### src/rtl/dsp_t2_mac_cfg_ports.sv
// dsp_t2_mac_cfg_ports
//
// Pipelined multiply-accumulate block with runtime-selectable operand
// signedness, an optional input register stage, an accumulator with four
// feedback modes, and a rounding arithmetic right shift at the output.
//
// Pipeline: [I (optional)] -> M (product + accumulator) -> O (select/shift).
// Latency is 2 cycles, or 3 when register_inputs_i=1.
//
// Build option:
//   DSP_T2_SATURATE_EN  defined   -> accumulator clamps on signed overflow
//                       undefined -> accumulator wraps modulo 2^ACC_WIDTH
module dsp_t2_mac_cfg_ports #(
  parameter int A_WIDTH   = 20,
  parameter int B_WIDTH   = 18,
  parameter int ACC_WIDTH = 48,
  parameter int Z_WIDTH   = 38
) (
  input  logic                 clock_i,
  input  logic                 reset_i,
  input  logic                 valid_i,
  input  logic [A_WIDTH-1:0]   a_i,
  input  logic [B_WIDTH-1:0]   b_i,
  input  logic                 unsigned_a_i,
  input  logic                 unsigned_b_i,
  input  logic [1:0]           feedback_i,
  input  logic                 register_inputs_i,
  input  logic                 output_select_i,
  input  logic [5:0]           shift_right_i,
  input  logic                 round_i,
  output logic                 valid_o,
  output logic [Z_WIDTH-1:0]   z_o,
  output logic                 overflow_o
);

  // Exact product width, and the working width of the multiplier
  // (each operand carries one extra bit for its extension).
  localparam int PW = A_WIDTH + B_WIDTH + 1;
  localparam int MW = PW + 1;

  typedef enum logic [1:0] {
    FB_PASS = 2'd0,
    FB_ACC  = 2'd1,
    FB_LOAD = 2'd2,
    FB_SUB  = 2'd3
  } fb_e;

  // One operation: operands plus every mode field that rides with them.
  typedef struct packed {
    logic [A_WIDTH-1:0] a;
    logic [B_WIDTH-1:0] b;
    logic               ua;
    logic               ub;
    fb_e                fb;
    logic               sel;
    logic [5:0]         sh;
    logic               rnd;
  } op_t;

  op_t cur_op;
  op_t in_q;
  logic in_vld_q;

  op_t  op_m;
  logic vld_m;

  logic signed [MW-1:0]        ax_w, bx_w, prod_w;
  logic signed [PW-1:0]        p_n;
  logic signed [ACC_WIDTH-1:0] p_ext;

  logic signed [ACC_WIDTH-1:0] sum, diff;
  logic signed [ACC_WIDTH-1:0] acc_d;
  logic                        ovf_d;
  logic                        ovf_now;

  logic                        m_vld_q;
  logic signed [ACC_WIDTH-1:0] p_q;
  logic signed [ACC_WIDTH-1:0] acc_q;
  logic                        ovf_q;
  logic                        m_sel_q;
  logic [5:0]                  m_sh_q;
  logic                        m_rnd_q;

  logic signed [ACC_WIDTH-1:0] sel_val;
  logic signed [ACC_WIDTH:0]   val_ext;
  logic signed [ACC_WIDTH:0]   half;
  logic signed [ACC_WIDTH:0]   shifted;
  logic [Z_WIDTH-1:0]          z_d;

  // Bundle the port-level fields into one operation record.
  always_comb begin
    cur_op.a   = a_i;
    cur_op.b   = b_i;
    cur_op.ua  = unsigned_a_i;
    cur_op.ub  = unsigned_b_i;
    cur_op.fb  = fb_e'(feedback_i);
    cur_op.sel = output_select_i;
    cur_op.sh  = shift_right_i;
    cur_op.rnd = round_i;
  end

  // Stage M sees either the live inputs or the optional input register.
  always_comb begin
    op_m  = register_inputs_i ? in_q : cur_op;
    vld_m = register_inputs_i ? in_vld_q : valid_i;
  end

  // Exact signed product: each operand is widened by one bit, which is a
  // sign bit for two's complement operands and zero for unsigned ones.
  always_comb begin
    ax_w   = {{(MW - A_WIDTH){~op_m.ua & op_m.a[A_WIDTH-1]}}, op_m.a};
    bx_w   = {{(MW - B_WIDTH){~op_m.ub & op_m.b[B_WIDTH-1]}}, op_m.b};
    prod_w = ax_w * bx_w;
    p_n    = PW'(prod_w);
    p_ext  = ACC_WIDTH'(p_n);
  end

  // Accumulator next value and sticky overflow for the token entering M.
  always_comb begin
    // NOTE: every output of a combinational block gets a default first, so
    // no path through the case leaves a variable unassigned (a latch).
    acc_d   = acc_q;
    ovf_d   = ovf_q;
    ovf_now = 1'b0;
    sum     = acc_q + p_ext;
    diff    = acc_q - p_ext;
    unique case (op_m.fb)
      FB_PASS: ;
      FB_ACC: begin
        ovf_now = (acc_q[ACC_WIDTH-1] == p_ext[ACC_WIDTH-1]) &&
                  (sum[ACC_WIDTH-1]   != acc_q[ACC_WIDTH-1]);
        acc_d   = sum;
      end
      FB_SUB: begin
        ovf_now = (acc_q[ACC_WIDTH-1] != p_ext[ACC_WIDTH-1]) &&
                  (diff[ACC_WIDTH-1]  != acc_q[ACC_WIDTH-1]);
        acc_d   = diff;
      end
      FB_LOAD: begin
        acc_d = p_ext;
        ovf_d = 1'b0;
      end
    endcase
`ifdef DSP_T2_SATURATE_EN
    // An overflowing update always moves away from the old sign, so the
    // old sign tells which rail to clamp to.
    if (ovf_now) begin
      acc_d = acc_q[ACC_WIDTH-1] ? {1'b1, {(ACC_WIDTH-1){1'b0}}}
                                 : {1'b0, {(ACC_WIDTH-1){1'b1}}};
    end
`endif
    if (ovf_now) ovf_d = 1'b1;
  end

  // Output formatting: select, optional half-up rounding, arithmetic shift.
  always_comb begin
    sel_val = m_sel_q ? acc_q : p_q;
    val_ext = (ACC_WIDTH+1)'(sel_val);
    half    = '0;
    if (m_rnd_q && (m_sh_q != 6'd0)) begin
      half = (ACC_WIDTH+1)'(1) << (m_sh_q - 6'd1);
    end
    // One guard bit keeps the rounding add from wrapping.
    shifted = (val_ext + half) >>> m_sh_q;
    if (32'(m_sh_q) >= ACC_WIDTH) begin
      shifted = {(ACC_WIDTH+1){sel_val[ACC_WIDTH-1]}};
    end
    z_d = Z_WIDTH'(shifted);
  end

  // Pipeline registers; reset discards in-flight tokens and clears state.
  always_ff @(posedge clock_i) begin
    // NOTE: sequential state uses non-blocking assignments so every register
    // samples pre-edge values regardless of statement order.
    if (reset_i) begin
      in_q       <= '0;
      in_vld_q   <= 1'b0;
      m_vld_q    <= 1'b0;
      p_q        <= '0;
      acc_q      <= '0;
      ovf_q      <= 1'b0;
      m_sel_q    <= 1'b0;
      m_sh_q     <= '0;
      m_rnd_q    <= 1'b0;
      valid_o    <= 1'b0;
      z_o        <= '0;
      overflow_o <= 1'b0;
    end else begin
      // Stage I: only loaded while the extra stage is in use.
      in_vld_q <= valid_i & register_inputs_i;
      if (valid_i && register_inputs_i) in_q <= cur_op;

      // Stage M: product, accumulator and mode fields move only on a token.
      m_vld_q <= vld_m;
      if (vld_m) begin
        p_q     <= p_ext;
        acc_q   <= acc_d;
        ovf_q   <= ovf_d;
        m_sel_q <= op_m.sel;
        m_sh_q  <= op_m.sh;
        m_rnd_q <= op_m.rnd;
      end

      // Stage O: z_o holds between tokens; the flag trails M by one cycle
      // so it lines up with the z_o of the token that produced it.
      valid_o <= m_vld_q;
      if (m_vld_q) z_o <= z_d;
      overflow_o <= ovf_q;
    end
  end

endmodule
### config.mk
export PLATFORM = ihp-sg13g2
export DESIGN_NAME = dsp_t2_mac_cfg_ports
export DESIGN_NICKNAME = d
export VERILOG_FILES = /design/src/rtl/dsp_t2_mac_cfg_ports.sv
export SDC_FILE = /design/constraint.sdc
export NUM_CORES = 2
export LEC_CHECK = 0
export BUFFER_PORTS_ARGS = -buffer_cell sg13g2_buf_2
export CAP_MARGIN = 20
export CORE_MARGIN = 20
export CORE_UTILIZATION = 60
export CTS_CLUSTER_DIAMETER = 40
export DETAILED_ROUTE_END_ITERATION = 7
export PLACE_DENSITY = 0.73
export SETUP_SLACK_MARGIN = 0.5
export SYNTH_ARGS = -nofsm -noshare
export SYNTH_HDL_FRONTEND = slang
export SYNTH_SLANG_ARGS = --single-unit
### constraint.sdc
create_clock -name clock_i -period 15.4 [get_ports clock_i]
set_input_delay 1.54 -clock clock_i [delete_from_list [all_inputs] [get_ports clock_i]]
set_output_delay 1.54 -clock clock_i [all_outputs]
set_load 0.05 [all_outputs]
# Word level (Yosys, flattened, before mapping)
# Cells that the tools add are included.
[totals] ff_bits=188 out_inout_bits=40 wordCells=57 input_bits=54
[classes] bitwise_logic=5 n_reduce_logical=9 magnitude_cmp=1 shift=2 n_eq_ne=7 add_sub_neg=4 n_mux=9 n_mul=1
[op_table] op="48-bit case mux with 3 select lines" n=1
[op_table] op="50-bit 2-to-1 mux" n=1
[op_table] op="48-bit by 49-bit adder with 49-bit output" n=1
[op_table] op="49-bit 2-to-1 mux" n=1
[op_table] op="1-bit by 6-bit left shift with 49-bit output, first input constant" n=1
[op_table] op="49-bit by 6-bit >>> shifter with 38-bit output" n=1
[op_table] op="48-bit by 39-bit adder with 48-bit output" n=1
[op_table] op="48-bit 2-to-1 mux" n=1
[op_table] op="48-bit by 39-bit subtractor with 48-bit output" n=1
[op_table] op="21-bit by 19-bit multiplier with 39-bit output" n=1
[op_table] op="38-bit 2-to-1 mux" n=1
[op_table] op="6-bit >= comparator, second input constant" n=1
[op_table] op="6-bit nonzero test" n=1
[op_table] op="6-bit by 1-bit subtractor with 6-bit output, second input constant" n=1
[op_table] op="2-bit == test, second input constant" n=2
[op_table] op="1-bit logical AND" n=4
[op_table] op="2-bit AND reduction" n=2
[op_table] op="1-bit bitwise AND" n=3
[op_table] op="1-bit 2-to-1 mux" n=3
[op_table] op="1-bit inequality test" n=3
[op_table] op="3-bit nonzero test" n=1
[op_table] op="2-bit by 1-bit == test with 1-bit output, second input constant" n=1
[op_table] op="1-bit NOT" n=2
[op_table] op="1-bit case mux with 2 select lines" n=1
[op_table] op="other kinds (2)" n=2

# Depth between registers and ports, before layout
[logic_depth] word_depth=10 depth_mapped=58 ltp_nobuf=40

# Least setup slack after synthesis
# OpenSTA, ideal clock, no wires.
[synth_timing] kind="input -> register" startpoint="input register_inputs_i" endpoint="register acc_q[46]" required_time_ps=15262 arrival_ps=7250 path_buffers=14 stages=54 setup_ps=138 setup_slack_ps=8012 cell_sequence="buf_8 buf_16 buf_16 buf_8 buf_8 nand3b_1 buf_1 nand4_1 a21oi_2 xor2_1 xnor2_1 xor2_1 xnor2_1 xor2_1 xnor2_1 a21o_1 buf_2 or2_1 (+18 left out) buf_4 nor4_2 nor4_2 a22oi_1 nor4_2 a221oi_1 o21ai_1 a21oi_1 o21ai_1 buf_2 nand2_2 a21oi_2 buf_8 a22oi_1 xor2_1 o21ai_1 o21ai_1 a221oi_1"
[synth_via] elab_chain_len=6 word_cells_on_any_way=15 classes_between="add/sub (2); mul (1); eq/ne (3); mux (3); bitwise (4); reduce/logical (2)"
[synth_rtl] element="from (decl)" line="27" source="input logic register_inputs_i,"
[synth_rtl] element="50-bit 2-to-1 mux" line="104" source="op_m = register_inputs_i ? in_q : cur_op;"
[synth_rtl] element="1-bit NOT (on tied branches)" line="112, 111"
[synth_rtl] element="1-bit bitwise AND (on tied branches)" line="112, 111"
[synth_rtl] element="21-bit by 19-bit multiplier with 39-bit output" line="113" source="prod_w = ax_w * bx_w;"
[synth_rtl] element="48-bit by 39-bit subtractor with 48-bit output / 48-bit by 39-bit adder with 48-bit output (equally long branches)" line="126, 125"
[synth_rtl] element="48-bit case mux with 3 select lines" line="127" source="unique case (op_m.fb)"
[synth_rtl] element="to (signal assigned)" line="180" source="acc_q <= '0;"
[synth_rtl] element="to (signal assigned)" line="197" source="acc_q <= acc_d;"
[synth_rtl] element="to (decl)" line="78" source="logic signed [ACC_WIDTH-1:0] acc_q;"
# Several ways; a longest one is shown, not always the timed one.
# A chain may end at the register's enable or synchronous reset.

# Worst setup path in the final report
# Ends and elaborated chain as after synthesis.

==> flow_summary.toml <==
[critical_path]
cp_data_arrival_time_ps = 9840
max_stage_delay_ps = 400
worst-setup-path-type = "input pin to register"
cpMostUsedCell = "buf_1"
worst_ep_required_time_ps = 15570
path_max_fanout = 8
cp-start-kind = "input pin"
worstRegToRegCells = 42
cp-end-kind = "register"
slowest_stage = "a221oi_1"

[detailed_routing]
routed.top_layer = "Metal5"
wl_per_cell_microns = 26.35
wl_metal3_microns = 80700
drtIter0Drc = 3643
viasPerCell = 6.864
route.metal4.wl_microns = 18950
vias = 49640
firstDrtPassIters = 5
totalWireLength_microns = 190500
ant_nets = 0
drc_errors = 0
wl_metal2_microns = 90540

[yosys]
muxShareOfSynthArea = 0.04107
synth_compound_area_frac = 0.2382
ys.flop_type = "dfrbpq_1"
yosys.area.top_type = "xnor2_1"
synthSimpleGateAreaFrac = 0.3227
syn_area_per_cell_sq_um = 10.97
syn-cell-area_sq_mm = 0.08086
yosys_register_bits = 188
synth_area_leaders = "xnor2_1 (12%), dfrbpq_1 (11%), nand2_1 (8.9%)"
yosysWarnings = 1
synth_seq_area_share = 0.1139
synthDistinctLibCells = 41
synth_comb_area_leader = "simple AND/OR/NAND/NOR gates"
synth_commonest_cells = "nand2_1 (996), o21ai_1 (732), xnor2_1 (668)"
synth_top_area_frac = 0.1199
synthXorXnorAreaFrac = 0.1571
synth_cells = 7369
yosysMostFrequentCell = "nand2_1"

[cts]
post_cts_resized = 0
insertion_delay_ps = 340
htree_levels = 5
cts_hold_buf = 0
clk_pin_slew_ps = 20
cts_setup_buffers = 0
cts_tree = "built"
clock_path_buffers = 3
cts-root-buf = "buf_16"
cts_sinks = 188
cts_buffers = 49

[global_route]
grt_pass1_wl_microns = 295300
grt_use_total = 0.1450
antenna_found_initial = 0
gr-total-overflow = 0
grt_max_degree = 17
grt_pass1_vias = 45590

[sta]
hold_viol = 0
slew_viol_final = 0
layout_setup_ws_ps = 5728
rsz0062_at_grt = "no"
clock_skew_ps = 50.75
setup_viol = 0
worstMarginPinSlew_ps = 755.5
fmax_mhz = 103.4
fin_tns_setup_ps = 0
period_share = 0.6281
slew_headroom = 0.6987
fanout_violations = 1
min_period_ps = 9672

[floorplan]
die_h_microns = 407.1
io_pins = 94
start_util = 0.6076
die_w_microns = 407.1
coreArea_sq_mm = 0.1331
die_area_sq_mm = 0.1657
rows = 96
tap_cells = 0

[pwr]
power.switching_mw = 2.712
clkPwrFrac = 0.124
powerDensity_mw_per_mm2 = 68.47
leakage_nw = 3609
comb_power_share = 0.731
finalPower_mw = 5.462
pwr-share-seq = 0.145
cellInternalPower_mw = 2.746
peakVddDrop_uv = 3934
switching_share = 0.4966

[final_layout]
fin_nets = 7284
seq_area_sq_mm = 0.009210
syn2layout_area_growth_pct = -1.342
finalNonFillerCells = 7232
fin_util = 0.5994
diodes = 0
multi_input_area_sq_mm = 0.06138
fillers = 7924
final_layout_size_suffix_gt1_frac = 0.02613

[placed_design]
gp_congestion = 0.5566
port_buffers = 93
dp.cells = 7179
dp_slack_ps = 5656
place_hpwl_microns = 157400

[min_path]
hp-class = "register to register"
min_path_cells = 1

[outcome]
violations = "max-fanout violations"
status = "finished with violations"

[flow_run]
max_cap_violations = 0
[cells by family after synthesis]
family,after synthesis
flip-flops,188
AO/OA/AOI/OAI,1916
buffers and inverters,1171
multiplexers,183
XOR/XNOR,875
other,1
AND/OR/NAND/NOR,3035
[registers in the layout, summed over array words and instances, names as in the netlist]
register / cells
z_o: 38
p_q: 39
m_rnd_q: 1
m_vld_q: 1
acc_q: 48
m_sel_q: 1
in_vld_q: 1
ovf_q: 1
valid_o: 1
m_sh_q: 6
in_q: 50
overflow_o: 1
[cell type report]
class	count	share of cell area
inverters	202	0.01390
clock inverters	4	0.0002729
tie cells	188	0.01710
multi-input cells	6009	0.7694
flip-flops and latches	188	0.1155
repair buffers	592	0.05598
clock buffers	49	0.02786
[stage by stage]
step | cell area (sq um) | hold slack, ps
final | 79770 | 288.5
after global routing | 79770 | 306.0
after CTS | 79770 | 291.7
after detailed placement | 77530 | 285.5
after global placement | 77530 | 281.8
after floorplan | 82210 | 255.9
[worst max-delay path: cells and delay by family]
family / cells / cell delay, ps
XOR/XNOR: 7 / 1290
AND/OR/NAND/NOR: 12 / 1800
AO/OA/AOI/OAI: 17 / 3000
multiplexers: 1 / 160
buffers and inverters: 12 / 2050
[power by group through the flow]
stage / clock, mW / combinational, mW / sequential [mW]
finish: 0.677 / 3.99 / 0.792
global route: 0.705 / 4.42 / 0.799
CTS: 0.681 / 3.93 / 0.792
detailed placement: 0 / 3.91 / 0.797
global placement: 0 / 3.82 / 0.795
floorplan: 0 / 3.56 / 0.774
[routing by layer]
metal	vias to the layer above	GRT usage
Metal5	-	0.0001841
Metal4	55	0.01373
Metal2	22600	0.3593
Metal1	24410	-
Metal3	2571	0.2218
[final timing paths]
| check | from | endpoint | slack, ps |
|---|---|---|---|
| max | register_inputs_i | acc_q[46] | 5730 |
| min | ovf_q | overflow_o | 290 |
| max reg2reg | in_q[32] | acc_q[46] | 7100 |
| min reg2reg | ovf_q | overflow_o | 290 |
[cells in the final DEF, fill, tap and decap left out, types with 183 or more instances in the layout]
cell type,count
and2_1,225
xnor2_1,668
a21oi_1,651
buf_1,499
tiehi,188
inv_1,201
a22oi_1,187
o21ai_1,732
dfrbpq_1,188
nor2_1,611
mux2_1,183
a21o_1,185
nand3_1,310
nand2_1,996
xor2_1,207
Note: power is estimated with default switching activity, not from simulation.
